Note: the PDK is modified. The flow below ran on IHP SG13G2 with a modified .lib file, in which the cells' delays, pin capacitances and power were randomly rescaled. The results are therefore not those of the original IHP SG13G2. The other PDK files (.lef, .gds, wire RC) are unchanged.

`src/rtl/msp430_arb_pkg.sv`:
```
// -----------------------------------------------------------------------------
// msp430_arb_pkg
//   Shared types and helpers for the single-port RAM arbiter.
//   - arb_state_t : lock FSM state (RR = plain round-robin, LOCKED = owner held)
//   - rr_pick()   : round-robin one-hot picker, searching from a priority
//                   pointer and wrapping modulo the number of requesters
// -----------------------------------------------------------------------------
package msp430_arb_pkg;

    typedef enum logic {
        RR     = 1'b0,
        LOCKED = 1'b1
    } arb_state_t;

    // Widest requester vector rr_pick() can handle; callers zero-extend.
    localparam int unsigned MAX_NODES = 32;
    localparam int unsigned MAX_IW    = $clog2(MAX_NODES);

    // Returns a one-hot vector selecting the first set bit of req at or after
    // index ptr, searching modulo nodes. Returns all-zero when req is empty.
    function automatic logic [MAX_NODES-1:0] rr_pick(
        input logic [MAX_NODES-1:0] req,
        input int unsigned          ptr,
        input int unsigned          nodes
    );
        logic [MAX_NODES-1:0] gnt;
        logic                 found;
        int unsigned          idx;
        gnt   = '0;
        found = 1'b0;
        for (int unsigned i = 0; i < MAX_NODES; i++) begin
            if (i < nodes) begin
                idx = ptr + i;
                if (idx >= nodes) begin
                    idx = idx - nodes;
                end
                if (!found && req[idx[MAX_IW-1:0]]) begin
                    gnt[idx[MAX_IW-1:0]] = 1'b1;
                    found                = 1'b1;
                end
            end
        end
        return gnt;
    endfunction

endpackage

```
`src/rtl/msp430_rr_arbiter.sv`:
```
// -----------------------------------------------------------------------------
// msp430_rr_arbiter
//   Pure combinational round-robin picker. Requests with their mask bit set
//   are ignored; the winner is the first remaining request at or after ptr_i.
//
//   Ports
//     req_i  [NODES-1:0]  request vector
//     mask_i [NODES-1:0]  1 = exclude that requester from this search
//     ptr_i  [PW-1:0]     highest-priority index
//     gnt_o  [NODES-1:0]  one-hot winner, or zero if nothing eligible
// -----------------------------------------------------------------------------
module msp430_rr_arbiter
    import msp430_arb_pkg::*;
#(
    parameter int unsigned NODES = 4,
    parameter int unsigned PW    = $clog2(NODES)
) (
    input  logic [NODES-1:0] req_i,
    input  logic [NODES-1:0] mask_i,
    input  logic [PW-1:0]    ptr_i,
    output logic [NODES-1:0] gnt_o
);

    logic [MAX_NODES-1:0] wide_req;
    logic [MAX_NODES-1:0] wide_gnt;

    always_comb begin
        wide_req             = '0;
        wide_req[NODES-1:0]  = req_i & ~mask_i;
        wide_gnt             = rr_pick(wide_req, 32'(ptr_i), NODES);
        gnt_o                = wide_gnt[NODES-1:0];
    end

endmodule

```
`src/rtl/msp430_spram_arbiter.sv`:
```
// -----------------------------------------------------------------------------
// msp430_spram_arbiter
//   Shares one single-port synchronous RAM between NODES requesters.
//   Zero-latency round-robin grant, one access per cycle, with a bounded lock
//   (up to MAX_LOCK consecutive grants) for read-modify-write style sequences.
//   Read data returns one cycle after the grant, tagged by rvalid_o.
//
//   Ports
//     clk, rst            clock; synchronous active-high reset
//     req_i   [NODES]     per-requester access request
//     we_i    [NODES]     1 = write, 0 = read
//     lock_i  [NODES]     keep the grant next cycle if still requesting
//     addr_i  [NODES][AW] request address
//     din_i   [NODES][DW] write data
//     gnt_o   [NODES]     one-hot grant, transfer happens this cycle
//     rvalid_o[NODES]     one-hot read-data-valid, one cycle after read grant
//     rdata_o [DW]        read data (RAM output passed through)
//     ram_addr_o/ram_din_o/ram_en_o/ram_we_o  RAM drive
//     ram_dout_i [DW]     RAM read data (1-cycle latency)
// -----------------------------------------------------------------------------
module msp430_spram_arbiter
    import msp430_arb_pkg::*;
#(
    parameter int unsigned NODES    = 4,
    parameter int unsigned AW       = 32,
    parameter int unsigned DW       = 32,
    parameter int unsigned MAX_LOCK = 4
) (
    input  logic                      clk,
    input  logic                      rst,
    input  logic [NODES-1:0]          req_i,
    input  logic [NODES-1:0]          we_i,
    input  logic [NODES-1:0]          lock_i,
    input  logic [NODES-1:0][AW-1:0]  addr_i,
    input  logic [NODES-1:0][DW-1:0]  din_i,
    output logic [NODES-1:0]          gnt_o,
    output logic [NODES-1:0]          rvalid_o,
    output logic [DW-1:0]             rdata_o,
    output logic [AW-1:0]             ram_addr_o,
    output logic [DW-1:0]             ram_din_o,
    output logic                      ram_en_o,
    output logic                      ram_we_o,
    input  logic [DW-1:0]             ram_dout_i
);

    localparam int unsigned PW  = $clog2(NODES);
    localparam int unsigned LCW = $clog2(MAX_LOCK + 1);

    arb_state_t       state_q, state_d;
    logic [PW-1:0]    owner_q, owner_d;
    logic [LCW-1:0]   lock_cnt_q, lock_cnt_d;
    logic [PW-1:0]    ptr_q, ptr_d;
    logic [NODES-1:0] rd_pend_q, rd_pend_d;

    logic [NODES-1:0] owner_oh;
    logic             lock_hold;
    logic             others_req;
    logic [NODES-1:0] rr_mask;
    logic [NODES-1:0] rr_gnt;
    logic [PW-1:0]    rr_idx;
    logic [NODES-1:0] gnt;
    logic [PW-1:0]    win_idx;

    // Lock bookkeeping -------------------------------------------------------
    always_comb begin
        owner_oh   = '0;
        owner_oh[owner_q] = 1'b1;
        // The owner keeps the grant while it still requests and has budget left.
        lock_hold  = (state_q == LOCKED) && req_i[owner_q] &&
                     (lock_cnt_q < LCW'(MAX_LOCK));
        others_req = |(req_i & ~owner_oh);
        // On release the previous owner steps aside, but only if someone else
        // is waiting; otherwise it may win again immediately.
        rr_mask    = ((state_q == LOCKED) && others_req) ? owner_oh : '0;
    end

    msp430_rr_arbiter #(
        .NODES (NODES),
        .PW    (PW)
    ) u_rr (
        .req_i  (req_i),
        .mask_i (rr_mask),
        .ptr_i  (ptr_q),
        .gnt_o  (rr_gnt)
    );

    always_comb begin
        rr_idx = '0;
        for (int unsigned i = 0; i < NODES; i++) begin
            if (rr_gnt[i]) begin
                rr_idx = PW'(i);
            end
        end
    end

    // Next-state / grant -----------------------------------------------------
    always_comb begin
        state_d    = state_q;
        owner_d    = owner_q;
        lock_cnt_d = lock_cnt_q;
        ptr_d      = ptr_q;
        gnt        = '0;
        win_idx    = '0;

        if (lock_hold) begin
            gnt        = owner_oh;
            win_idx    = owner_q;
            lock_cnt_d = lock_cnt_q + LCW'(1);
            state_d    = lock_i[owner_q] ? LOCKED : RR;
        end else begin
            gnt        = rr_gnt;
            win_idx    = rr_idx;
            state_d    = RR;
            lock_cnt_d = '0;
            if ((|rr_gnt) && lock_i[rr_idx]) begin
                state_d    = LOCKED;
                owner_d    = rr_idx;
                lock_cnt_d = LCW'(1);
            end
        end

        if (|gnt) begin
            ptr_d = (win_idx == PW'(NODES - 1)) ? '0 : win_idx + PW'(1);
        end
    end

    // Outputs: forced idle while reset is held, even before the first edge.
    always_comb begin
        gnt_o      = rst ? '0 : gnt;
        ram_en_o   = |gnt_o;
        ram_we_o   = ram_en_o & we_i[win_idx];
        ram_addr_o = ram_en_o ? addr_i[win_idx] : '0;
        ram_din_o  = ram_en_o ? din_i[win_idx]  : '0;
        rd_pend_d  = gnt_o & ~we_i;
        rvalid_o   = rst ? '0 : rd_pend_q;
        rdata_o    = rst ? '0 : ram_dout_i;
    end

    always_ff @(posedge clk) begin
        if (rst) begin
            state_q    <= RR;
            owner_q    <= '0;
            lock_cnt_q <= '0;
            ptr_q      <= '0;
            rd_pend_q  <= '0;
        end else begin
            state_q    <= state_d;
            owner_q    <= owner_d;
            lock_cnt_q <= lock_cnt_d;
            ptr_q      <= ptr_d;
            rd_pend_q  <= rd_pend_d;
        end
    end

endmodule

```
`config.mk`:
```
export PLATFORM = ihp-sg13g2
export DESIGN_NAME = msp430_spram_arbiter
export DESIGN_NICKNAME = d
export VERILOG_FILES = /design/src/rtl/msp430_arb_pkg.sv /design/src/rtl/msp430_rr_arbiter.sv /design/src/rtl/msp430_spram_arbiter.sv
export SDC_FILE = /design/constraint.sdc
export NUM_CORES = 1
export LEC_CHECK = 0
export BUFFER_PORTS_ARGS = -buffer_cell sg13g2_buf_2
export CAP_MARGIN = 0
export CORE_ASPECT_RATIO = 1.75
export CORE_MARGIN = 22
export CORE_UTILIZATION = 36
export CTS_CLUSTER_DIAMETER = 30
export CTS_CLUSTER_SIZE = 7
export DETAILED_ROUTE_END_ITERATION = 6
export LIB_FILES = /design/modified/sg13g2_stdcell_typ_1p20V_25C.lib
export PLACE_DENSITY = 0.77
export SYNTH_ARGS = -nofsm -noshare
export SYNTH_HDL_FRONTEND = slang
export SYNTH_SLANG_ARGS = --single-unit
```
`constraint.sdc`:
```
create_clock -name clk -period 2.5 [get_ports clk]
set_input_delay 0.25 -clock clk [delete_from_list [all_inputs] [get_ports clk]]
set_output_delay 0.25 -clock clk [all_outputs]
set_load 0.1 [all_outputs]
```
`ihp-sg13g2_excerpts/config.mk`:
```
# Excerpt of ihp-sg13g2/config.mk
# A value set with ?= is a default, which the design's own settings replace.
export DONT_USE_CELLS += \
sg13g2_lgcp_1 \
sg13g2_sighold \
sg13g2_slgcp_1 \
sg13g2_dfrbp_2
export CORE_MARGIN ?= 17.5
export PLACE_DENSITY ?= 0.65
export MIN_ROUTING_LAYER    ?= Metal2
export MAX_ROUTING_LAYER    ?= Metal5
```
`ihp-sg13g2_excerpts/tech.lef`:
```
# Excerpt of ihp-sg13g2/lef/sg13g2_tech.lef
LAYER Metal2
  TYPE ROUTING ;
  DIRECTION VERTICAL ;
  PITCH 0.48 ;
  WIDTH 0.20 ;
END Metal2
LAYER Metal3
  TYPE ROUTING ;
  DIRECTION HORIZONTAL ;
  PITCH 0.42 ;
  WIDTH 0.20 ;
END Metal3
LAYER Metal4
  TYPE ROUTING ;
  DIRECTION VERTICAL ;
  PITCH 0.48 ;
  WIDTH 0.20 ;
END Metal4
LAYER Metal5
  TYPE ROUTING ;
  DIRECTION HORIZONTAL ;
  PITCH 0.42 ;
  WIDTH 0.20 ;
END Metal5
# Excerpt of ihp-sg13g2/lef/sg13g2_stdcell.lef
SITE CoreSite
  CLASS CORE ;
  SIZE 0.48 BY 3.78 ;
END CoreSite
```
`ihp-sg13g2_excerpts/setRC.tcl`:
```
# Excerpt of ihp-sg13g2/setRC.tcl
# kohm/um and pF/um, for estimates until the routed wires are extracted.
set_layer_rc -layer Metal2 -resistance 2.53519E-03 -capacitance 1.69121E-04
set_layer_rc -layer Metal3 -resistance 1.54329E-03 -capacitance 1.82832E-04
set_layer_rc -layer Metal4 -resistance 6.31424E-04 -capacitance 1.66454E-04
set_layer_rc -layer Metal5 -resistance 6.84051E-04 -capacitance 8.57431E-05
set_wire_rc -signal -resistance 2.07259E-03 -capacitance 1.73072E-04
set_wire_rc -clock -resistance 2.48603E-03 -capacitance 1.44812E-04
```
`ihp-sg13g2_excerpts/modified/cells.lib`:
```
/* Modified .lib (not the original IHP SG13G2 values) */
/* Excerpt of the modified library that the flow read. Cells: for some kinds of gate, the type with
   the most total area after synthesis of the first run. It also covers part of the worst setup path
   after layout of the first run. Delay tables are given for some arcs of that path, cut to the rows
   and columns near its slews and loads. Where several tables fit an arc's edges, the slowest sets
   its delay; tables that set no delay on this path are left out. The other tables are samples, cut
   to their first index points. Other cells, attributes and tables are omitted. */
/* /design/modified/sg13g2_stdcell_typ_1p20V_25C.lib (modified) */
library (sg13g2_stdcell_typ_1p20V_25C) {
  delay_model : table_lookup;
  capacitive_load_unit (1,pf);
  leakage_power_unit : "1pW";
  time_unit : "1ns";
  voltage_unit : "1V";
  input_threshold_pct_fall : 50;
  input_threshold_pct_rise : 50;
  nom_voltage : 1.2;
  output_threshold_pct_fall : 50;
  output_threshold_pct_rise : 50;
  slew_lower_threshold_pct_fall : 20;
  slew_lower_threshold_pct_rise : 20;
  slew_upper_threshold_pct_fall : 80;
  slew_upper_threshold_pct_rise : 80;
  power_lut_template (POWER_7x7ds1) {
    variable_1 : input_transition_time;
    variable_2 : total_output_net_capacitance;
  }
  lu_table_template (TIMING_DELAY_7x7ds1) {
    variable_1 : input_net_transition;
    variable_2 : total_output_net_capacitance;
  }
  cell (sg13g2_a21o_1) {
    area : 12.7008;
    cell_leakage_power : 191.538;
    pin (X) {
      direction : "output";
      function : "((A1*A2)+B1)";
      max_capacitance : 0.3;
      internal_power () {
        related_pin : "B1";
        rise_power (POWER_7x7ds1) {
          index_1 ("0.0186, 0.0966");
          index_2 ("0.001, 0.0234");
          values ( \
            "0.00405319, 0.00432307", \
            "0.0038223, 0.00405134" \
          );
        }
      }
    }
    pin (A1) {
      direction : "input";
      capacitance : 0.00315239;
      rise_capacitance : 0.00314358;
      fall_capacitance : 0.00316122;
    }
    pin (A2) {
      direction : "input";
      capacitance : 0.00325651;
      rise_capacitance : 0.00330761;
      fall_capacitance : 0.0032054;
    }
    pin (B1) {
      direction : "input";
      capacitance : 0.00305269;
      rise_capacitance : 0.00312731;
      fall_capacitance : 0.00297808;
    }
  }
  cell (sg13g2_a21o_2) {
    area : 14.5152;
    pin (X) {
      direction : "output";
      function : "((A1*A2)+B1)";
      max_capacitance : 0.6;
      timing () {
        related_pin : "B1";
        timing_sense : positive_unate;
        timing_type : combinational;
        when : "(A1 * !A2)";
        cell_rise (TIMING_DELAY_7x7ds1) {
          index_1 ("0.0186, 0.0966");
          index_2 ("0.001, 0.0468");
          values ( \
            "0.0598662, 0.136147", \
            "0.0994769, 0.17769" \
          );
        }
      }
    }
    pin (A1) {
      direction : "input";
      capacitance : 0.00336253;
      rise_capacitance : 0.00332298;
      fall_capacitance : 0.00340208;
    }
    pin (A2) {
      direction : "input";
      capacitance : 0.00335516;
      rise_capacitance : 0.00338656;
      fall_capacitance : 0.00332376;
    }
    pin (B1) {
      direction : "input";
      capacitance : 0.00318829;
      rise_capacitance : 0.00324251;
      fall_capacitance : 0.00313408;
    }
  }
  cell (sg13g2_and2_1) {
    area : 9.072;
    cell_leakage_power : 309.623;
    pin (X) {
      direction : "output";
      function : "(A*B)";
      max_capacitance : 0.3;
      timing () {
        related_pin : "A";
        timing_sense : positive_unate;
        timing_type : combinational;
        cell_rise (TIMING_DELAY_7x7ds1) {
          index_1 ("0.0186, 0.0966");
          index_2 ("0.001, 0.0234");
          values ( \
            "0.0722643, 0.147239", \
            "0.107351, 0.183387" \
          );
        }
      }
      internal_power () {
        related_pin : "B";
        rise_power (POWER_7x7ds1) {
          index_1 ("0.0186, 0.0966, 0.174");
          index_2 ("0.001, 0.0234");
          values ( \
            "0.00691326, 0.00726933", \
            "0.00669515, 0.0070139", \
            "0.00665542, 0.00692112" \
          );
        }
      }
    }
    pin (A) {
      direction : "input";
      capacitance : 0.00320363;
      rise_capacitance : 0.00320591;
      fall_capacitance : 0.00320133;
    }
    pin (B) {
      direction : "input";
      capacitance : 0.00319551;
      rise_capacitance : 0.00326277;
      fall_capacitance : 0.00312825;
    }
  }
  cell (sg13g2_buf_2) {
    area : 9.072;
    cell_leakage_power : 384.875;
    pin (X) {
      direction : "output";
      function : "A";
      max_capacitance : 0.6;
    }
    pin (A) {
      direction : "input";
      capacitance : 0.00306453;
      rise_capacitance : 0.00311571;
      fall_capacitance : 0.00301336;
    }
  }
  cell (sg13g2_buf_8) {
    area : 23.5872;
    pin (X) {
      direction : "output";
      function : "A";
      max_capacitance : 2.4;
      timing () {
        related_pin : "A";
        timing_sense : positive_unate;
        timing_type : combinational;
        cell_rise (TIMING_DELAY_7x7ds1) {
          index_1 ("0.3294, 0.6408, 1.263");
          index_2 ("0.001, 0.1872, 0.312");
          values ( \
            "0.212305, 0.323316, 0.38303", \
            "0.27998, 0.404179, 0.462922", \
            "0.371922, 0.520449, 0.578434" \
          );
        }
      }
    }
    pin (A) {
      direction : "input";
      capacitance : 0.010022;
      rise_capacitance : 0.0101894;
      fall_capacitance : 0.00985458;
    }
  }
  cell (sg13g2_dfrbpq_1) {
    area : 48.9888;
    cell_leakage_power : 612.619;
    pin (Q) {
      direction : "output";
      function : "IQ";
      max_capacitance : 0.3;
    }
    pin (CLK) {
      direction : "input";
      capacitance : 0.00296356;
      rise_capacitance : 0.0031772;
      fall_capacitance : 0.0027143;
    }
    pin (D) {
      direction : "input";
      capacitance : 0.00151899;
      rise_capacitance : 0.0015082;
      fall_capacitance : 0.0015298;
    }
    pin (RESET_B) {
      direction : "input";
      capacitance : 0.00544273;
      rise_capacitance : 0.00545335;
      fall_capacitance : 0.00543387;
    }
    ff (IQ,IQN) {
      clear : "RESET_B'";
      clocked_on : "CLK";
      next_state : "D";
    }
  }
  cell (sg13g2_dfrbpq_2) {
    area : 50.8032;
    pin (Q) {
      direction : "output";
      function : "IQ";
      max_capacitance : 0.6;
      timing () {
        related_pin : "CLK";
        timing_sense : non_unate;
        timing_type : rising_edge;
        cell_rise (TIMING_DELAY_7x7ds1) {
          index_1 ("0.0186, 0.0966");
          index_2 ("0.001, 0.0468");
          values ( \
            "0.224422, 0.320588", \
            "0.274738, 0.370892" \
          );
        }
      }
    }
    pin (CLK) {
      direction : "input";
      capacitance : 0.00297359;
      rise_capacitance : 0.0031876;
      fall_capacitance : 0.00272391;
    }
    pin (D) {
      direction : "input";
      capacitance : 0.00152291;
      rise_capacitance : 0.00151226;
      fall_capacitance : 0.00153357;
    }
    pin (RESET_B) {
      direction : "input";
      capacitance : 0.00548987;
      rise_capacitance : 0.00550096;
      fall_capacitance : 0.00548064;
    }
    ff (IQ,IQN) {
      clear : "RESET_B'";
      clocked_on : "CLK";
      next_state : "D";
    }
  }
  cell (sg13g2_inv_1) {
    area : 5.4432;
    cell_leakage_power : 143.017;
    pin (Y) {
      direction : "output";
      function : "!(A)";
      max_capacitance : 0.3;
      timing () {
        related_pin : "A";
        timing_sense : negative_unate;
        timing_type : combinational;
        cell_rise (TIMING_DELAY_7x7ds1) {
          index_1 ("0.0186, 0.0966, 0.174");
          index_2 ("0.001, 0.0234, 0.039");
          values ( \
            "0.0222099, 0.0916887, 0.138388", \
            "0.0430201, 0.137569, 0.186129", \
            "0.053416, 0.173912, 0.228136" \
          );
        }
      }
    }
    pin (A) {
      direction : "input";
      capacitance : 0.00272408;
      rise_capacitance : 0.00277324;
      fall_capacitance : 0.00267492;
    }
  }
  cell (sg13g2_mux2_1) {
    area : 18.144;
    cell_leakage_power : 428.63;
    pin (X) {
      direction : "output";
      function : "(!S*A0)+(S*A1)";
      max_capacitance : 0.3;
      timing () {
        related_pin : "A0";
        timing_sense : positive_unate;
        timing_type : combinational;
        cell_rise (TIMING_DELAY_7x7ds1) {
          index_1 ("0.0186, 0.0966");
          index_2 ("0.001, 0.0234");
          values ( \
            "0.06221, 0.117818", \
            "0.0901744, 0.146045" \
          );
        }
      }
      internal_power () {
        related_pin : "S";
        rise_power (POWER_7x7ds1) {
          index_1 ("0.0186, 0.0966, 0.174");
          index_2 ("0.001, 0.0234");
          values ( \
            "0.00825986, 0.00860621", \
            "0.00817674, 0.00850552", \
            "0.00814835, 0.0084127" \
          );
        }
      }
    }
    pin (A0) {
      direction : "input";
      capacitance : 0.00311422;
      rise_capacitance : 0.00316177;
      fall_capacitance : 0.00306665;
    }
    pin (A1) {
      direction : "input";
      capacitance : 0.00323076;
      rise_capacitance : 0.00327813;
      fall_capacitance : 0.0031834;
    }
    pin (S) {
      direction : "input";
      capacitance : 0.00565635;
      rise_capacitance : 0.00570818;
      fall_capacitance : 0.00560451;
    }
  }
  cell (sg13g2_nand2_1) {
    area : 7.2576;
    cell_leakage_power : 102.369;
    pin (Y) {
      direction : "output";
      function : "!(A*B)";
      max_capacitance : 0.3;
      timing () {
        related_pin : "A";
        timing_sense : negative_unate;
        timing_type : combinational;
        cell_rise (TIMING_DELAY_7x7ds1) {
          index_1 ("0.0186, 0.0966, 0.174");
          index_2 ("0.001, 0.0234, 0.039");
          values ( \
            "0.0229452, 0.0877289, 0.131397", \
            "0.0441427, 0.130808, 0.176034", \
            "0.0547211, 0.164941, 0.215568" \
          );
        }
      }
    }
    pin (A) {
      direction : "input";
      capacitance : 0.00285707;
      rise_capacitance : 0.00289836;
      fall_capacitance : 0.00281578;
    }
    pin (B) {
      direction : "input";
      capacitance : 0.00294834;
      rise_capacitance : 0.00306507;
      fall_capacitance : 0.0028316;
    }
  }
  cell (sg13g2_nor2_1) {
    area : 7.2576;
    pin (Y) {
      direction : "output";
      function : "!(A+B)";
      max_capacitance : 0.3;
      timing () {
        related_pin : "B";
        timing_sense : negative_unate;
        timing_type : combinational;
        cell_fall (TIMING_DELAY_7x7ds1) {
          index_1 ("0.0186, 0.0966");
          index_2 ("0.001, 0.0234");
          values ( \
            "0.0177703, 0.0597299", \
            "0.0349892, 0.0970226" \
          );
        }
      }
    }
    pin (A) {
      direction : "input";
      capacitance : 0.00416573;
      rise_capacitance : 0.00412669;
      fall_capacitance : 0.00420478;
    }
    pin (B) {
      direction : "input";
      capacitance : 0.00399911;
      rise_capacitance : 0.00410009;
      fall_capacitance : 0.00389812;
    }
  }
  cell (sg13g2_nor2b_1) {
    area : 9.072;
    cell_leakage_power : 144.586;
    pin (Y) {
      direction : "output";
      function : "!(A+!B_N)";
      max_capacitance : 0.3;
    }
    pin (A) {
      direction : "input";
      capacitance : 0.00400517;
      rise_capacitance : 0.00410641;
      fall_capacitance : 0.00390392;
    }
    pin (B_N) {
      direction : "input";
      capacitance : 0.00310432;
      rise_capacitance : 0.0031457;
      fall_capacitance : 0.00306296;
    }
  }
  cell (sg13g2_o21ai_1) {
    area : 9.072;
    cell_leakage_power : 167.165;
    pin (Y) {
      direction : "output";
      function : "!((A1+A2)*B1)";
      max_capacitance : 0.3;
      timing () {
        related_pin : "A2";
        timing_sense : negative_unate;
        timing_type : combinational;
        cell_rise (TIMING_DELAY_7x7ds1) {
          index_1 ("0.0966, 0.174");
          index_2 ("0.001, 0.0234");
          values ( \
            "0.110751, 0.31751", \
            "0.136763, 0.361362" \
          );
        }
      }
    }
    pin (A1) {
      direction : "input";
      capacitance : 0.00451788;
      rise_capacitance : 0.004642;
      fall_capacitance : 0.00439375;
    }
    pin (A2) {
      direction : "input";
      capacitance : 0.0044764;
      rise_capacitance : 0.0047269;
      fall_capacitance : 0.0042259;
    }
    pin (B1) {
      direction : "input";
      capacitance : 0.0043009;
      rise_capacitance : 0.00442149;
      fall_capacitance : 0.00418032;
    }
  }
  cell (sg13g2_or2_1) {
    area : 9.072;
    cell_leakage_power : 214.854;
    pin (X) {
      direction : "output";
      function : "(A+B)";
      max_capacitance : 0.3;
      timing () {
        related_pin : "A";
        timing_sense : positive_unate;
        timing_type : combinational;
        cell_rise (TIMING_DELAY_7x7ds1) {
          index_1 ("0.0186, 0.0966");
          index_2 ("0.001, 0.0234, 0.039");
          values ( \
            "0.0620034, 0.134575, 0.182351", \
            "0.102883, 0.176031, 0.223865" \
          );
        }
      }
    }
    pin (A) {
      direction : "input";
      capacitance : 0.00274031;
      rise_capacitance : 0.00272982;
      fall_capacitance : 0.00275079;
    }
    pin (B) {
      direction : "input";
      capacitance : 0.0025498;
      rise_capacitance : 0.00260735;
      fall_capacitance : 0.00249225;
    }
  }
  cell (sg13g2_tiehi) {
    area : 7.2576;
    cell_leakage_power : 81.8732;
    pin (L_HI) {
      direction : "output";
      function : "1";
    }
  }
  cell (sg13g2_xnor2_1) {
    area : 14.5152;
    cell_leakage_power : 204.505;
    pin (Y) {
      direction : "output";
      function : "!(A^B)";
      max_capacitance : 0.3;
      timing () {
        related_pin : "A";
        timing_sense : non_unate;
        timing_type : combinational;
        cell_rise (TIMING_DELAY_7x7ds1) {
          index_1 ("0.0186, 0.0966");
          index_2 ("0.001, 0.0234");
          values ( \
            "0.0549401, 0.188279", \
            "0.0827572, 0.220769" \
          );
        }
      }
    }
    pin (A) {
      direction : "input";
      capacitance : 0.00624019;
      rise_capacitance : 0.00627703;
      fall_capacitance : 0.00620335;
    }
    pin (B) {
      direction : "input";
      capacitance : 0.00564802;
      rise_capacitance : 0.00567167;
      fall_capacitance : 0.00562438;
    }
  }
}
```
Results with the modified .lib:
After elaboration in Yosys (flattened, before gate mapping)
Cells that the tools add are included.
- $add $sub $neg: 9
- reductions and logical operators: 20
- bitwise gates (word level): 11
- equal/unequal tests: 1
- mux-type cells: 58
- $lt $le $gt $ge: 17
- operators with widths (kind ; number):
    $mux W32 ; 5
    $bmux W32 S2 ; 2
    $ge A32 B3 Y1 const B ; 3
    $mux W4 ; 8
    $lt A5 B6 Y1 const B ; 4
    $mux W1 ; 21
    $bmux W1 S5 ; 4
    $demux W1 S5 ; 4
    $ge A5 B1 Y1 const B ; 4
    $mux W5 ; 4
    $reduce_or A4 Y1 ; 4
    $sub A5 B3 Y5 const B ; 3
    $and A4 B4 Y4 ; 3
    $logic_and A1 B1 Y1 ; 12
    $not A4 Y4 ; 3
    $or A4 B4 Y4 ; 3
    $lt A2 B3 Y1 const B ; 3
    $bmux W1 S2 ; 4
    $mux W2 ; 4
    $add A2 B2 Y3 const B ; 2
    $sub A2 B3 Y4 const B ; 1
    $add A2 B1 Y3 const B ; 1
    $add A3 B1 Y3 const B ; 1
    $ge A2 B3 Y1 const B ; 1
    10 further kinds ; 12
- logic and storage cells: 121
- bits in registers: 12
- input bits: 302
- output and inout port bits: 106

Depth between registers and ports, before layout
Gate-level depths: netlist of the first run.
- depth in word-level cells: 31
- depth in mapped cells: 14
- gate-level depth less buffers: 8

Cells and area by module
A second synthesis of the first run with hierarchy kept.
- cell total of the unflattened synthesis: 315
- area total of the unflattened synthesis: 5561.0 um^2
- modules (own cells, without submodules) (module ; seq. area each (um^2) ; instances ; cells each ; area each (um^2)):
    msp430_spram_arbiter ; 587.9 ; 1 ; 293 ; 5327.0
    msp430_rr_arbiter ; 0.0 ; 1 ; 22 ; 234.0

Least setup slack after synthesis of the first run
Ideal clock, no wire load.
- kind: reg-to-output
- start: register owner_q[0]
- end: output ram_addr_o[0]
- arrival time: 2374 ps
- path buffers: 4
- cell stages (with the launch flop): 13
- required time: 2250 ps
- path slack: -124 ps
- cells stage by stage: dfrbpq_1 > buf_4 > nand3b_1 > o21ai_1 > nand2_1 > a221oi_1 > buf_2 > o21ai_1 > a221oi_1 > buf_8 > buf_8 > and2_1 > a21o_1
- cells in the longest elaborated chain, start to end: 30
- elaborated cells on any way between the ends: 50
- those cells by class: 2 x order compare; 29 x mux; 7 x bitwise; 12 x reduce/logical
- ends and longest elaborated chain (what ; line ; text):
    start, declared ; msp430_spram_arbiter.sv:50 ; logic [PW-1:0] owner_q, owner_d;
    start signal, assigned ; msp430_spram_arbiter.sv:148 ; owner_q <= owner_d;
    $lt A2 B3 Y1 (not written as such) or $ge A2 B1 Y1 (tied branches) ; msp430_spram_arbiter.sv:67 ; owner_oh[owner_q] = 1'b1;
    $logic_and A1 B1 Y1 (not written as such) ; msp430_spram_arbiter.sv:67 ;
    $mux W1 (not written as such) ; msp430_spram_arbiter.sv:67 ;
    $demux W1 S2 ; msp430_spram_arbiter.sv:67 ;
    $not A4 Y4 ; msp430_spram_arbiter.sv:71 ; others_req = |(req_i & ~owner_oh);
    $and A4 B4 Y4 ; msp430_spram_arbiter.sv:71 ;
    $reduce_or A4 Y1 ; msp430_spram_arbiter.sv:71 ;
    $logic_and A1 B1 Y1 ; msp430_spram_arbiter.sv:74 ; rr_mask = ((state_q == LOCKED) && others_req) ? owner_oh : '0;
    [... 13 more ...] ; n/a ;
    $logic_and A1 B1 Y1 ; msp430_arb_pkg.sv:37 ; if (!found && req[idx[MAX_IW-1:0]]) begin
    $mux W4 ; msp430_arb_pkg.sv:37 ;
    $mux W1 ; msp430_spram_arbiter.sv:90 ; if (rr_gnt[i]) begin
    $mux W2 (2 in series) ; msp430_spram_arbiter.sv:90 ;
    $mux W2 ; msp430_spram_arbiter.sv:105 ; if (lock_hold) begin
    $bmux W32 S2 ; msp430_spram_arbiter.sv:132 ; ram_addr_o = ram_en_o ? addr_i[win_idx] : '0;
    $mux W32 (not written as such) ; msp430_spram_arbiter.sv:132 ;
    $mux W32 * ; msp430_spram_arbiter.sv:132 ;
    end, declared ; msp430_spram_arbiter.sv:39 ; output logic [AW-1:0] ram_addr_o,
Every way passes the cells marked *; elsewhere a longest branch is shown, timed or not. The select of a mux whose other input is x is not followed.

Final worst setup path of the first run
- start: register state_q
- end: output ram_addr_o[12]
- cells in the longest elaborated chain, start to end: 23
- elaborated cells on any way between the ends: 40
- those cells by class: 25 x mux; 5 x bitwise; 10 x reduce/logical
- ends and longest elaborated chain (what ; line ; text):
    start, declared ; msp430_spram_arbiter.sv:49 ; arb_state_t state_q, state_d;
    start signal, assigned ; msp430_spram_arbiter.sv:147 ; state_q <= state_d;
    $logic_and A1 B1 Y1 ; msp430_spram_arbiter.sv:74 ;
    $mux W4 ; msp430_spram_arbiter.sv:74 ;
    $not A4 Y4 ; msp430_rr_arbiter.sv:29 ; wide_req[NODES-1:0] = req_i & ~mask_i;
    $and A4 B4 Y4 ; msp430_rr_arbiter.sv:29 ;
    $bmux W1 S5 ; msp430_arb_pkg.sv:37 ;
    $mux W1 (not written as such) ; msp430_arb_pkg.sv:37 ;
    $mux W1 ; msp430_arb_pkg.sv:37 ;
    $logic_not A1 Y1 ; msp430_arb_pkg.sv:37 ;
    [... 6 more ...] ; n/a ;
    $logic_and A1 B1 Y1 ; msp430_arb_pkg.sv:37 ;
    $mux W4 ; msp430_arb_pkg.sv:37 ;
    $mux W1 ; msp430_spram_arbiter.sv:90 ;
    $mux W2 (2 in series) ; msp430_spram_arbiter.sv:90 ;
    $mux W2 ; msp430_spram_arbiter.sv:105 ;
    $bmux W32 S2 ; msp430_spram_arbiter.sv:132 ;
    $mux W32 (not written as such) ; msp430_spram_arbiter.sv:132 ;
    $mux W32 * ; msp430_spram_arbiter.sv:132 ;
Marked as above.

Cells and area after synthesis of the first run, for the excerpt's cell types
- instances and area (cell type ; number ; area of all instances (um^2)):
    mux2_1 ; 133 ; 2413.2
    a21o_1 ; 65 ; 825.6
    and2_1 ; 66 ; 598.8
    dfrbpq_1 ; 12 ; 587.9
    nor2b_1 ; 36 ; 326.6
    buf_2 ; 20 ; 181.4
    buf_8 ; 6 ; 141.5
    nor2_1 ; 16 ; 116.1
    o21ai_1 ; 7 ; 63.5
    nand2_1 ; 8 ; 58.1
    inv_1 ; 9 ; 49.0
    xnor2_1 ; 2 ; 29.0
    or2_1 ; 2 ; 18.1
    tiehi ; 1 ; 7.3
    other types (13) ; 79 ; 825.4
    total ; 462 ; 6241.4

Worst setup path after layout of the first run, arc by arc
With extracted wires. A load is pins plus wire; the timer also models wire resistance, so a delay can differ from the table's value at that load.
- kind: reg-to-output
- launch clock arrival: 0.1854 ns
- arc by arc (cell type ; arc ; transitions ; wire delay to the input (ns) ; input transition (ns) ; load (pF) ; arc delay (ns)):
    dfrbpq_2 ; CLK to Q ; rise to rise ; 0.0000 ; 0.0430 ; 0.0242 ; 0.2886
    buf_1 ; A to X ; rise to rise ; 0.0001 ; 0.0813 ; 0.0175 ; 0.1725
    o21ai_1 ; B1 to Y ; rise to fall ; 0.0005 ; 0.1099 ; 0.0130 ; 0.1464
    o21ai_1 ; A2 to Y ; fall to rise ; 0.0002 ; 0.1232 ; 0.0148 ; 0.2511
    nor3_1 ; A to Y ; rise to fall ; 0.0001 ; 0.2305 ; 0.0097 ; 0.1000
    a221oi_1 ; B2 to Y ; fall to rise ; 0.0002 ; 0.0660 ; 0.0121 ; 0.2402
    buf_1 ; A to X ; rise to rise ; 0.0002 ; 0.2267 ; 0.0081 ; 0.1866
    nor2_1 ; B to Y ; rise to fall ; 0.0001 ; 0.0661 ; 0.0107 ; 0.0516
    a221oi_1 ; A1 to Y ; fall to rise ; 0.0001 ; 0.0657 ; 0.0218 ; 0.3329
    buf_8 ; A to X ; rise to rise ; 0.0005 ; 0.3508 ; 0.0527 ; 0.2476
    buf_16 ; A to X ; rise to rise ; 0.0014 ; 0.0704 ; 0.0453 ; 0.1238
    buf_16 ; A to X ; rise to rise ; 0.0008 ; 0.0372 ; 0.0285 ; 0.0971
    buf_16 ; A to X ; rise to rise ; 0.0004 ; 0.0300 ; 0.0409 ; 0.0957
    and2_1 ; A to X ; rise to rise ; 0.0004 ; 0.0334 ; 0.0051 ; 0.0927
    a21o_2 ; B1 to X ; rise to rise ; 0.0000 ; 0.0370 ; 0.0282 ; 0.1144
    buf_16 ; A to X ; rise to rise ; 0.0007 ; 0.0805 ; 0.1136 ; 0.1470
- arrival time: 2.8846 ns
- required time: 2.2500 ns
- path slack: -0.6346 ns

Results with the modified .lib:
==> impl_metrics.env, run 1 <==
export IMPL_outcome="finished, violations left"
export IMPL_violations="negative setup slack"
export IMPL_num_vias=5524
export IMPL_gp_congestion=0.6785
export IMPL_rsz0062_at_grt="yes"
export IMPL_drive_gt1_frac=0.5643
export IMPL_slowest_stage="a221oi_1"
export IMPL_netlist_top_cells_count="133 x mux2_1, 66 x and2_1, 65 x a21o_1"
export IMPL_routedWlPerCell_um=36.36
export IMPL_nWellTaps=0
export IMPL_clk_insertion_delay_late_ns=0.19
export IMPL_p_leak_uw=0.7343
export IMPL_synth_cell_types=27
export IMPL_crit_type="register to primary output"
export IMPL_dp_cells=943
export IMPL_die_x_um=143.5
export IMPL_powerDensity_nw_per_um2=458.4
export IMPL_r2r_cells=11
export IMPL_numCtsBuffers=3
export IMPL_ys_flop_type="dfrbpq_1"
export IMPL_dieArea_um2=31320
export IMPL_diodes=0
export IMPL_syn_area_um2=6242
export IMPL_clock_sinks=12
export IMPL_finalNonFillerCells=964
export IMPL_crit_cells=15
export IMPL_drv_slew=0
export IMPL_path_max_fanout=8
export IMPL_antenna_found_initial=0
export IMPL_grtUsageTotal=0.1404
export IMPL_route_metal3_wl_um=15150
export IMPL_first_pass_iters=5
export IMPL_coreArea_um2=16900
export IMPL_fin_crit_sh=1.254
export IMPL_start_util=0.3693
export IMPL_htreeDepth=1
export IMPL_worstMarginPinSlew_ns=0.3508
export IMPL_fin_crit_ns=3.135
export IMPL_finish_utilization=0.8294
export IMPL_route_metal4_wl_um=2165
export IMPL_synth_largest_area_cell="mux2_1"
export IMPL_finalHoldViolations=0
export IMPL_max_stage_delay_ns=0.33
export IMPL_drv_fanout=0
export IMPL_maxSlewHeadroom=0.8601
export IMPL_grt_pass1_wl_um=46180
export IMPL_wl_metal2_um=17730
export IMPL_worstPathArrival_ns=2.88
export IMPL_fmax_mhz=319.0
export IMPL_grt_max_degree=9
export IMPL_wirelength_um=35050
export IMPL_drc=0
export IMPL_fin_skew_ns=0.002079
export IMPL_synth_area_per_cell_um2=13.51
export IMPL_synthTopCellsByArea="mux2_1 39%, a21o_1 13%, and2_1 9.6%"
export IMPL_crit_top_cell="buf_16"
export IMPL_fillerInstances=582
export IMPL_hold_path_cell_count=2
export IMPL_antenna_left=0
export IMPL_io_pins=408
export IMPL_grt_pass1_vias=5207
export IMPL_synthCells=462
export IMPL_yosysSeqAreaShare=0.09419
export IMPL_start_kind="register"
export IMPL_yosysMostFrequentCell="mux2_1"
export IMPL_cts_root_buffer="buf_8"
export IMPL_rows=45
export IMPL_timing_final_ws_setup_ns=-0.6346
export IMPL_viasPerCell=5.730
export IMPL_crit_family="compound AO/OA/AOI/OAI gates"
export IMPL_endpoint_kind="primary output"
export IMPL_drv_cap=0
export IMPL_max_clock_path_buffers=2
export IMPL_peakVddDrop_uv=5060
export IMPL_overflow=0
export IMPL_hold_class="input port to register"
export IMPL_dieHeight_um=218.2
export IMPL_worstPathCellList="buf_1 > o21ai_1 > o21ai_1 > nor3_1 > a221oi_1 > buf_1 > nor2_1 > a221oi_1 > buf_8 > buf_16 > buf_16 > buf_16 > and2_1 > a21o_2 > buf_16"
export IMPL_worstPathRequired_ns=2.25
export IMPL_synth_top_cell_area_share=0.3866
export IMPL_clk_pin_slew_ns=0.04
export IMPL_cp_num_buf_inv=7
export IMPL_cts_tree="built"
export IMPL_yosys_warnings=1
export IMPL_place_port_buffers=407
export IMPL_ys_seq_elements=12
export IMPL_dp_final_hpwl_um=29690
export IMPL_area_growth_pct=124.6
export IMPL_finalSetupViolCount=67
export IMPL_drt_iter0_drc=361
export IMPL_nets=1268
[where the power goes]
group	total (uW)	internal, uW	switching [uW]
logic	6070	2400	3670
clock network	102	46.9	54.9
registers	256	222	34.3
[logic make-up (layout without fill, tap and decap cells)]
family,after synthesis,in the layout,synth area share
simple gates,164,164,0.2352
mux,134,134,0.3927
compound gates,93,93,0.1799
buf+inv,56,547,0.09215
flops,12,12,0.09419
xor+xnor,2,2,0.004651
other cells,1,12,0.001163
[final cells by class]
cell class              instances  area [um^2]  share of cell area
inverters                       9        48.99            0.003495
repair buffers                535         8012              0.5716
multi-input cells             393         5206              0.3713
clock buffers                   3        70.76            0.005048
tie cells                      12        87.09            0.006213
flip-flops and latches         12        593.3             0.04232
[metrics by stage]
| step | hold WS [ns] | TNS (ns) | setup WS [ns] | total power, uW | cell area (um^2) |
|---|---|---|---|---|---|
| floorplan | 0.3157 | -1.157 | -0.03357 | 3779 | 6448 |
| global placement | 0.3821 | -6.605 | -0.1795 | 5741 | 13040 |
| detailed placement | 0.3981 | -17.43 | -0.5563 | 5838 | 13050 |
| CTS | 0.2282 | -26.31 | -0.4717 | 6327 | 13960 |
| global route | 0.2296 | -45.90 | -0.7627 | 6637 | 14020 |
| finish | 0.2286 | -37.47 | -0.6346 | 6426 | 14020 |
[per-layer routing]
metal | GRT usage | share of wire | up-vias
Metal2 | 0.3679 | 0.51 | 2576
Metal4 | 0.005262 | 0.062 | 0
Metal3 | 0.2054 | 0.43 | 315
Metal1 | - | - | 2633
Metal5 | 0 | 0 | -
[layout by cell type (no fill, tap or decap), types with 2 or more instances in the layout]
master / instances
mux2_1: 133
and3_1: 2
nor3_1: 17
a221oi_1: 7
nand2_1: 8
buf_2: 356
buf_1: 65
buf_16: 77
nand3_1: 4
inv_1: 9
nand3b_1: 3
buf_4: 6
nand2b_1: 5
a21oi_1: 11
o21ai_1: 7
buf_8: 34
dfrbpq_2: 3
tiehi: 12
xnor2_1: 2
a22oi_1: 3
nor3_2: 2
dfrbpq_1: 9
a21o_2: 65
and2_1: 66
nor2b_1: 36
nor2_1: 16
nor4_1: 2
[timing repair]
action / 4_1_cts / 5_1_grt
setup buffers: 18 / 3
setup endpoints to repair: 65 / 74
pin swaps: 6 / 6
hold endpoints to repair: 0 / 0
hold buffers: 0 / 0
resized for setup: 70 / 8
[final timing paths]
path                            slack (ns)                       end                startpoint
worst max-delay path                 -0.63            ram_addr_o[12]        state_q$_SDFF_PP0_
worst min-delay path                  0.23   rd_pend_q[3]$_SDFF_PP0_                   we_i[3]
worst max register to register        0.01   owner_q[0]$_SDFFE_PP0P_        state_q$_SDFF_PP0_
worst min register to register        0.42  lock_cnt_q[1]$_SDFF_PP0_  lock_cnt_q[1]$_SDFF_PP0_
[worst register-to-register path, stage delays in order, from the launching register on]
cell and delay, ns:
dfrbpq_2 0.29, buf_1 0.17, o21ai_1 0.15, o21ai_1 0.25, nor3_1 0.10, a221oi_1 0.24
buf_1 0.19, buf_1 0.20, nor2_1 0.11, a21oi_1 0.15, nand3_1 0.23, a221oi_1 0.21
[flip-flops by register name, indices dropped and copies added, names as in the netlist]
signal	cells
ptr_q	2
lock_cnt_q	3
rd_pend_q	4
owner_q	2
state_q	1
(Power assumes the default switching activity.)
==> run 2: changes to the inputs <==
- CORE_UTILIZATION: 36 -> 40
- PLACE_DENSITY: 0.77 -> 0.81
- clock period: 2.5 -> 3.5 ns (I/O delays scaled with it)
Results with the modified .lib:
==> impl_metrics.env, run 2 (synthesized netlist as in run 1, its figures left out) <==
export IMPL_dieArea_um2=28960
export IMPL_routedWlPerCell_um=36.39
export IMPL_io_pins=408
export IMPL_die_x_um=138.4
export IMPL_holdWs_ns=0.3326
export IMPL_wl_metal2_um=17660
export IMPL_finalNonFillerCells=914
export IMPL_diodes=0
export IMPL_crit_type="register to primary output"
export IMPL_dieHeight_um=209.2
export IMPL_cp_endpoint="ram_din_o[6]"
export IMPL_route_metal3_wl_um=13060
export IMPL_num_vias=5357
export IMPL_dp_final_hpwl_um=30310
export IMPL_place_port_buffers=407
export IMPL_hold_class="input port to register"
export IMPL_antenna_left=0
export IMPL_path_max_fanout=8
export IMPL_finalHoldViolations=0
export IMPL_dp_cells=903
export IMPL_outcome="finished, final reports clean"
export IMPL_maxSlewHeadroom=0.8538
export IMPL_first_pass_iters=4
export IMPL_grtUsageTotal=0.1485
export IMPL_drive_gt1_frac=0.4836
export IMPL_max_clock_path_buffers=2
export IMPL_dp_slack_ns=0.06128
export IMPL_fin_skew_ns=0.002009
export IMPL_grt_pass1_vias=5044
export IMPL_rr_startpoint="owner_q[0]$_SDFFE_PP0P_"
export IMPL_fin_setup_tns_ns=0
export IMPL_largestRegisters="rd_pend_q x4, lock_cnt_q x3"
export IMPL_clk_pin_slew_ns=0.04
export IMPL_timing_final_ws_setup_ns=0.09661
export IMPL_rows=43
export IMPL_drv_fanout=0
export IMPL_nWellTaps=0
export IMPL_start_kind="register"
export IMPL_fin_crit_sh=0.9724
export IMPL_drc=0
export IMPL_viasPerCell=5.861
export IMPL_grt_max_degree=9
export IMPL_top_layer_used="Metal4"
export IMPL_endpoint_kind="primary output"
export IMPL_drt_iter0_drc=445
export IMPL_clock_sinks=12
export IMPL_largest_register_ffs=4
export IMPL_worstPathRequired_ns=3.15
export IMPL_worstMarginPinSlew_ns=0.3665
export IMPL_rsz0062_at_grt="yes"
export IMPL_drv_cap=0
export IMPL_r2r_cells=9
export IMPL_wirelength_um=33260
export IMPL_worstPathArrival_ns=3.05
export IMPL_fin_crit_ns=3.403
export IMPL_largest_register="rd_pend_q"
export IMPL_coreArea_um2=15290
export IMPL_drv_slew=0
export IMPL_overflow=0
export IMPL_numCtsBuffers=3
export IMPL_finalSetupViolCount=0
export IMPL_mostFrequentLayoutCell="buf_2"
export IMPL_reg2reg_slack_ns=1.09
export IMPL_cts_tree="built"
export IMPL_rr_endpoint="owner_q[1]$_SDFFE_PP0P_"
export IMPL_htreeDepth=1
export IMPL_fillerInstances=564
export IMPL_gp_congestion=0.6692
export IMPL_cts_root_buffer="buf_8"
export IMPL_peakVddDrop_uv=3252
export IMPL_final_cell_mix="362 x buf_2, 133 x mux2_1, 66 x and2_1"
export IMPL_route_metal4_wl_um=2534
export IMPL_nets=1218
export IMPL_critPathLaunch="owner_q[0]$_SDFFE_PP0P_"
export IMPL_grt_pass1_wl_um=45120
export IMPL_p_leak_uw=0.6326
export IMPL_powerDensity_nw_per_um2=326.3
export IMPL_clk_insertion_delay_late_ns=0.19
export IMPL_fmax_mhz=293.8
export IMPL_start_util=0.4082
export IMPL_antenna_found_initial=0
export IMPL_area_growth_pct=101.3
## run 2: cell count changes in the layout (fill, tap and decap cells not counted), moves of 6 or more
| cell | previous run | this run |
|---|---|---|
| buf_1 | 65 | 50 |
| a21o_2 | 65 | 0 |
| buf_2 | 356 | 362 |
| buf_16 | 77 | 63 |
| a21o_1 | 0 | 65 |
| buf_8 | 34 | 7 |
## run 2: per-stage QoR
step	power (uW)	instance area (um^2)	util
6_report	4100	12560	0.8217
5_1_grt	4248	12560	0.8217
4_1_cts	4064	12460	0.8150
3_5_place_dp	3981	12360	0.8083
3_3_place_gp	3903	12340	0.8068
2_1_floorplan	2642	6321	-
## run 2: per-layer routing
metal | GRT usage | up-vias
Metal2 | 0.4121 | 2511
Metal3 | 0.1976 | 315
Metal4 | 0.01242 | 0
Metal5 | 0 | -
Metal1 | - | 2531
## run 2: power by group
group / switching, uW / internal, uW
Sequential: 28.3 / 159
Clock: 34.7 / 33.4
Combinational: 2450 / 1390
Total: 2510 / 1590
## run 2: worst max-delay path, cell delays in order, from the launching register on
cell	delay [ns]
dfrbpq_2	0.31
nand3b_1	0.15
o21ai_1	0.32
o21ai_1	0.16
a221oi_1	0.36
o21ai_1	0.23
a221oi_1	0.18
buf_2	0.20
buf_2	0.18
buf_2	0.16
buf_4	0.17
and2_1	0.13
a21o_1	0.15
buf_16	0.17
## run 2: area by class of cell
type | count | area, um^2 | share of cell area
inverter | 9 | 48.99 | 0.003899
clock buffer | 3 | 70.76 | 0.005632
sequential | 12 | 593.3 | 0.04722
timing repair buffer | 485 | 6686 | 0.5321
multi-input combinational | 393 | 5079 | 0.4042
tie | 12 | 87.09 | 0.006931
## run 2: worst min path at each step
stage	start	end	slack, ns	cells after the start
2_1_floorplan	lock_cnt_q[1]$_SDFF_PP0_	lock_cnt_q[1]$_SDFF_PP0_	0.37	2
3_3_place_gp	lock_cnt_q[1]$_SDFF_PP0_	lock_cnt_q[1]$_SDFF_PP0_	0.38	2
3_5_place_dp	lock_cnt_q[1]$_SDFF_PP0_	lock_cnt_q[1]$_SDFF_PP0_	0.40	2
4_1_cts	we_i[3]	rd_pend_q[3]$_SDFF_PP0_	0.32	2
5_1_grt	we_i[3]	rd_pend_q[3]$_SDFF_PP0_	0.33	2
6_report	we_i[3]	rd_pend_q[3]$_SDFF_PP0_	0.33	2
## run 2: timing repair
action | CTS | global route
setup buffers | 4 | 4
hold buffers | 0 | 0
setup endpoints to repair | 24 | 62
resized for setup | 1 | 21
pin swaps | 2 | 5
==> run 3: changes to the inputs <==
- ABC_AREA: default -> 1
- PLACE_DENSITY: 0.81 -> 0.69
Results with the modified .lib:
==> impl_metrics.env, run 3 <==
export IMPL_largest_register="rd_pend_q"
export IMPL_synth_cell_types=28
export IMPL_htreeDepth=1
export IMPL_start_kind="register"
export IMPL_overflow=0
export IMPL_max_clock_path_buffers=2
export IMPL_fin_crit_sh=0.9339
export IMPL_crit_type="register to primary output"
export IMPL_endpoint_kind="primary output"
export IMPL_netlist_top_cells_count="259 x nor2_2, 169 x nand2_1, 130 x nand3b_1"
export IMPL_antenna_left=0
export IMPL_max_stage_delay_ns=0.36
export IMPL_wirelength_um=40430
export IMPL_fmax_mhz=305.9
export IMPL_syn_area_um2=10300
export IMPL_yosysMostFrequentCell="nor2_2"
export IMPL_cts_root_buffer="buf_8"
export IMPL_drv_cap=0
export IMPL_drc=0
export IMPL_fin_crit_ns=3.269
export IMPL_top_usage_layer="Metal2"
export IMPL_dieHeight_um=256.3
export IMPL_yosysSeqAreaShare=0.05707
export IMPL_viasPerCell=5.241
export IMPL_ys_flop_type="dfrbpq_1"
export IMPL_clk_insertion_delay_late_ns=0.19
export IMPL_synth_largest_area_cell="nor2_2"
export IMPL_grt_pass1_wl_um=56740
export IMPL_cts_tree="built"
export IMPL_nets=1763
export IMPL_yosys_warnings=1
export IMPL_ctsHoldBuffers=0
export IMPL_worstPathRequired_ns=3.15
export IMPL_largest_register_ffs=4
export IMPL_grt_max_degree=9
export IMPL_hold_class="input port to register"
export IMPL_place_port_buffers=407
export IMPL_slowest_stage="dfrbpq_2"
export IMPL_fin_skew_ns=0.005465
export IMPL_crit_top_cell="nor2_2"
export IMPL_grtUsageTotal=0.1237
export IMPL_final_area_um2=16640
export IMPL_synth_area_per_cell_um2=10.52
export IMPL_drive_gt1_frac=0.5230
export IMPL_worstPathArrival_ns=2.92
export IMPL_antenna_found_initial=0
export IMPL_grt_pass1_vias=7409
export IMPL_seq_area_um2=593.3
export IMPL_use_metal4=0.006576
export IMPL_dieArea_um2=42360
export IMPL_routedWlPerCell_um=27.71
export IMPL_synthTopCellsByArea="nor2_2 27%, nand3b_1 16%, nand2_1 12%"
export IMPL_finalSetupViolCount=0
export IMPL_ys_seq_elements=12
export IMPL_placed_area_um2=16360
export IMPL_worstMarginPinSlew_ns=0.3182
export IMPL_synthCells=979
export IMPL_clk_pin_slew_ns=0.04
export IMPL_drv_fanout=0
export IMPL_finalHoldViolations=0
export IMPL_maxSlewHeadroom=0.8731
export IMPL_gp_congestion=0.6758
export IMPL_grt_use_metal3=0.1913
export IMPL_coreArea_um2=25150
export IMPL_metal2_usage=0.3092
export IMPL_mostFrequentLayoutCell="buf_2"
export IMPL_outcome="finished, final reports clean"
export IMPL_num_vias=7647
export IMPL_numCtsBuffers=3
export IMPL_dp_final_hpwl_um=36690
export IMPL_drv_slew=0
export IMPL_largestRegisters="rd_pend_q x4, lock_cnt_q x3"
export IMPL_first_pass_iters=5
export IMPL_clock_sinks=12
export IMPL_final_cell_mix="373 x buf_2, 259 x nor2_2, 169 x nand2_1"
export IMPL_synth_top_cell_area_share=0.2737
export IMPL_rows=55
export IMPL_start_util=0.4096
export IMPL_fillerInstances=1419
export IMPL_io_pins=408
export IMPL_nWellTaps=0
export IMPL_area_growth_pct=61.56
export IMPL_fin_setup_tns_ns=0
export IMPL_die_x_um=165.3
export IMPL_multi_input_area_um2=8332
export IMPL_diodes=0
export IMPL_drt_iter0_drc=664
export IMPL_rsz0062_at_grt="no"
export IMPL_path_max_fanout=7
run 3: final cells by class:
cell class,instances,area share
Clock buffer,3,0.004252
Inverter,32,0.01199
Tie cell,12,0.005233
Sequential cell,12,0.03565
Timing Repair Buffer,540,0.4422
Multi-Input combinational cell,860,0.5007
run 3: repair_timing:
action	in CTS	in global routing
setup buffers	0	7
pin swaps	0	2
setup endpoints to repair	33	60
gates resized for setup	10	32
run 3: stage by stage:
stage	setup WS, ns	utilization	hold WS [ns]	std cells
final	0.2313	0.6618	0.3273	1459
after global routing	0.0003524	0.6618	0.3299	1459
after CTS	0.01538	0.6548	0.3243	1452
after detailed placement	-0.09155	0.6504	0.3608	1449
after global placement	0.2018	0.6499	0.3601	1447
after floorplan	-0.08140	-	0.3453	990
run 3: cells by family after synthesis:
| kind of cell | share of synthesized area |
|---|---|
| simple gates | 0.7918 |
| buf+inv | 0.1367 |
| compound gates | 0.01232 |
| flops | 0.05707 |
| xor+xnor | 0.001409 |
| other cells | 0.0007046 |
run 3: final timing paths:
kind | from | to | slack, ns | cells past startpoint
min reg2reg | lock_cnt_q[1]$_SDFF_PP0_ | lock_cnt_q[1]$_SDFF_PP0_ | 0.37 | 2
max | owner_q[0]$_SDFFE_PP0P_ | ram_din_o[7] | 0.23 | 27
min | we_i[0] | rd_pend_q[0]$_SDFF_PP0_ | 0.33 | 2
max reg2reg | owner_q[0]$_SDFFE_PP0P_ | ptr_q[0]$_SDFFE_PP0P_ | 1.27 | 22
run 3: critical path: cells and delay by family (launching register included):
| kind | cells | cell delay, ns |
|---|---|---|
| flip-flops | 1 | 0.36 |
| buffers and inverters | 6 | 0.85 |
| AND/OR/NAND/NOR | 21 | 1.52 |
run 3: metal layers:
metal	vias to the layer above	routed length, um
Metal5	-	0
Metal4	0	1879
Metal2	3403	20470
Metal3	263	18080
Metal1	3981	-
Power of run 3 is left out: the tool's default activity adds up to more than one toggle a clock period on the data nets, which glitch-free logic cannot reach.
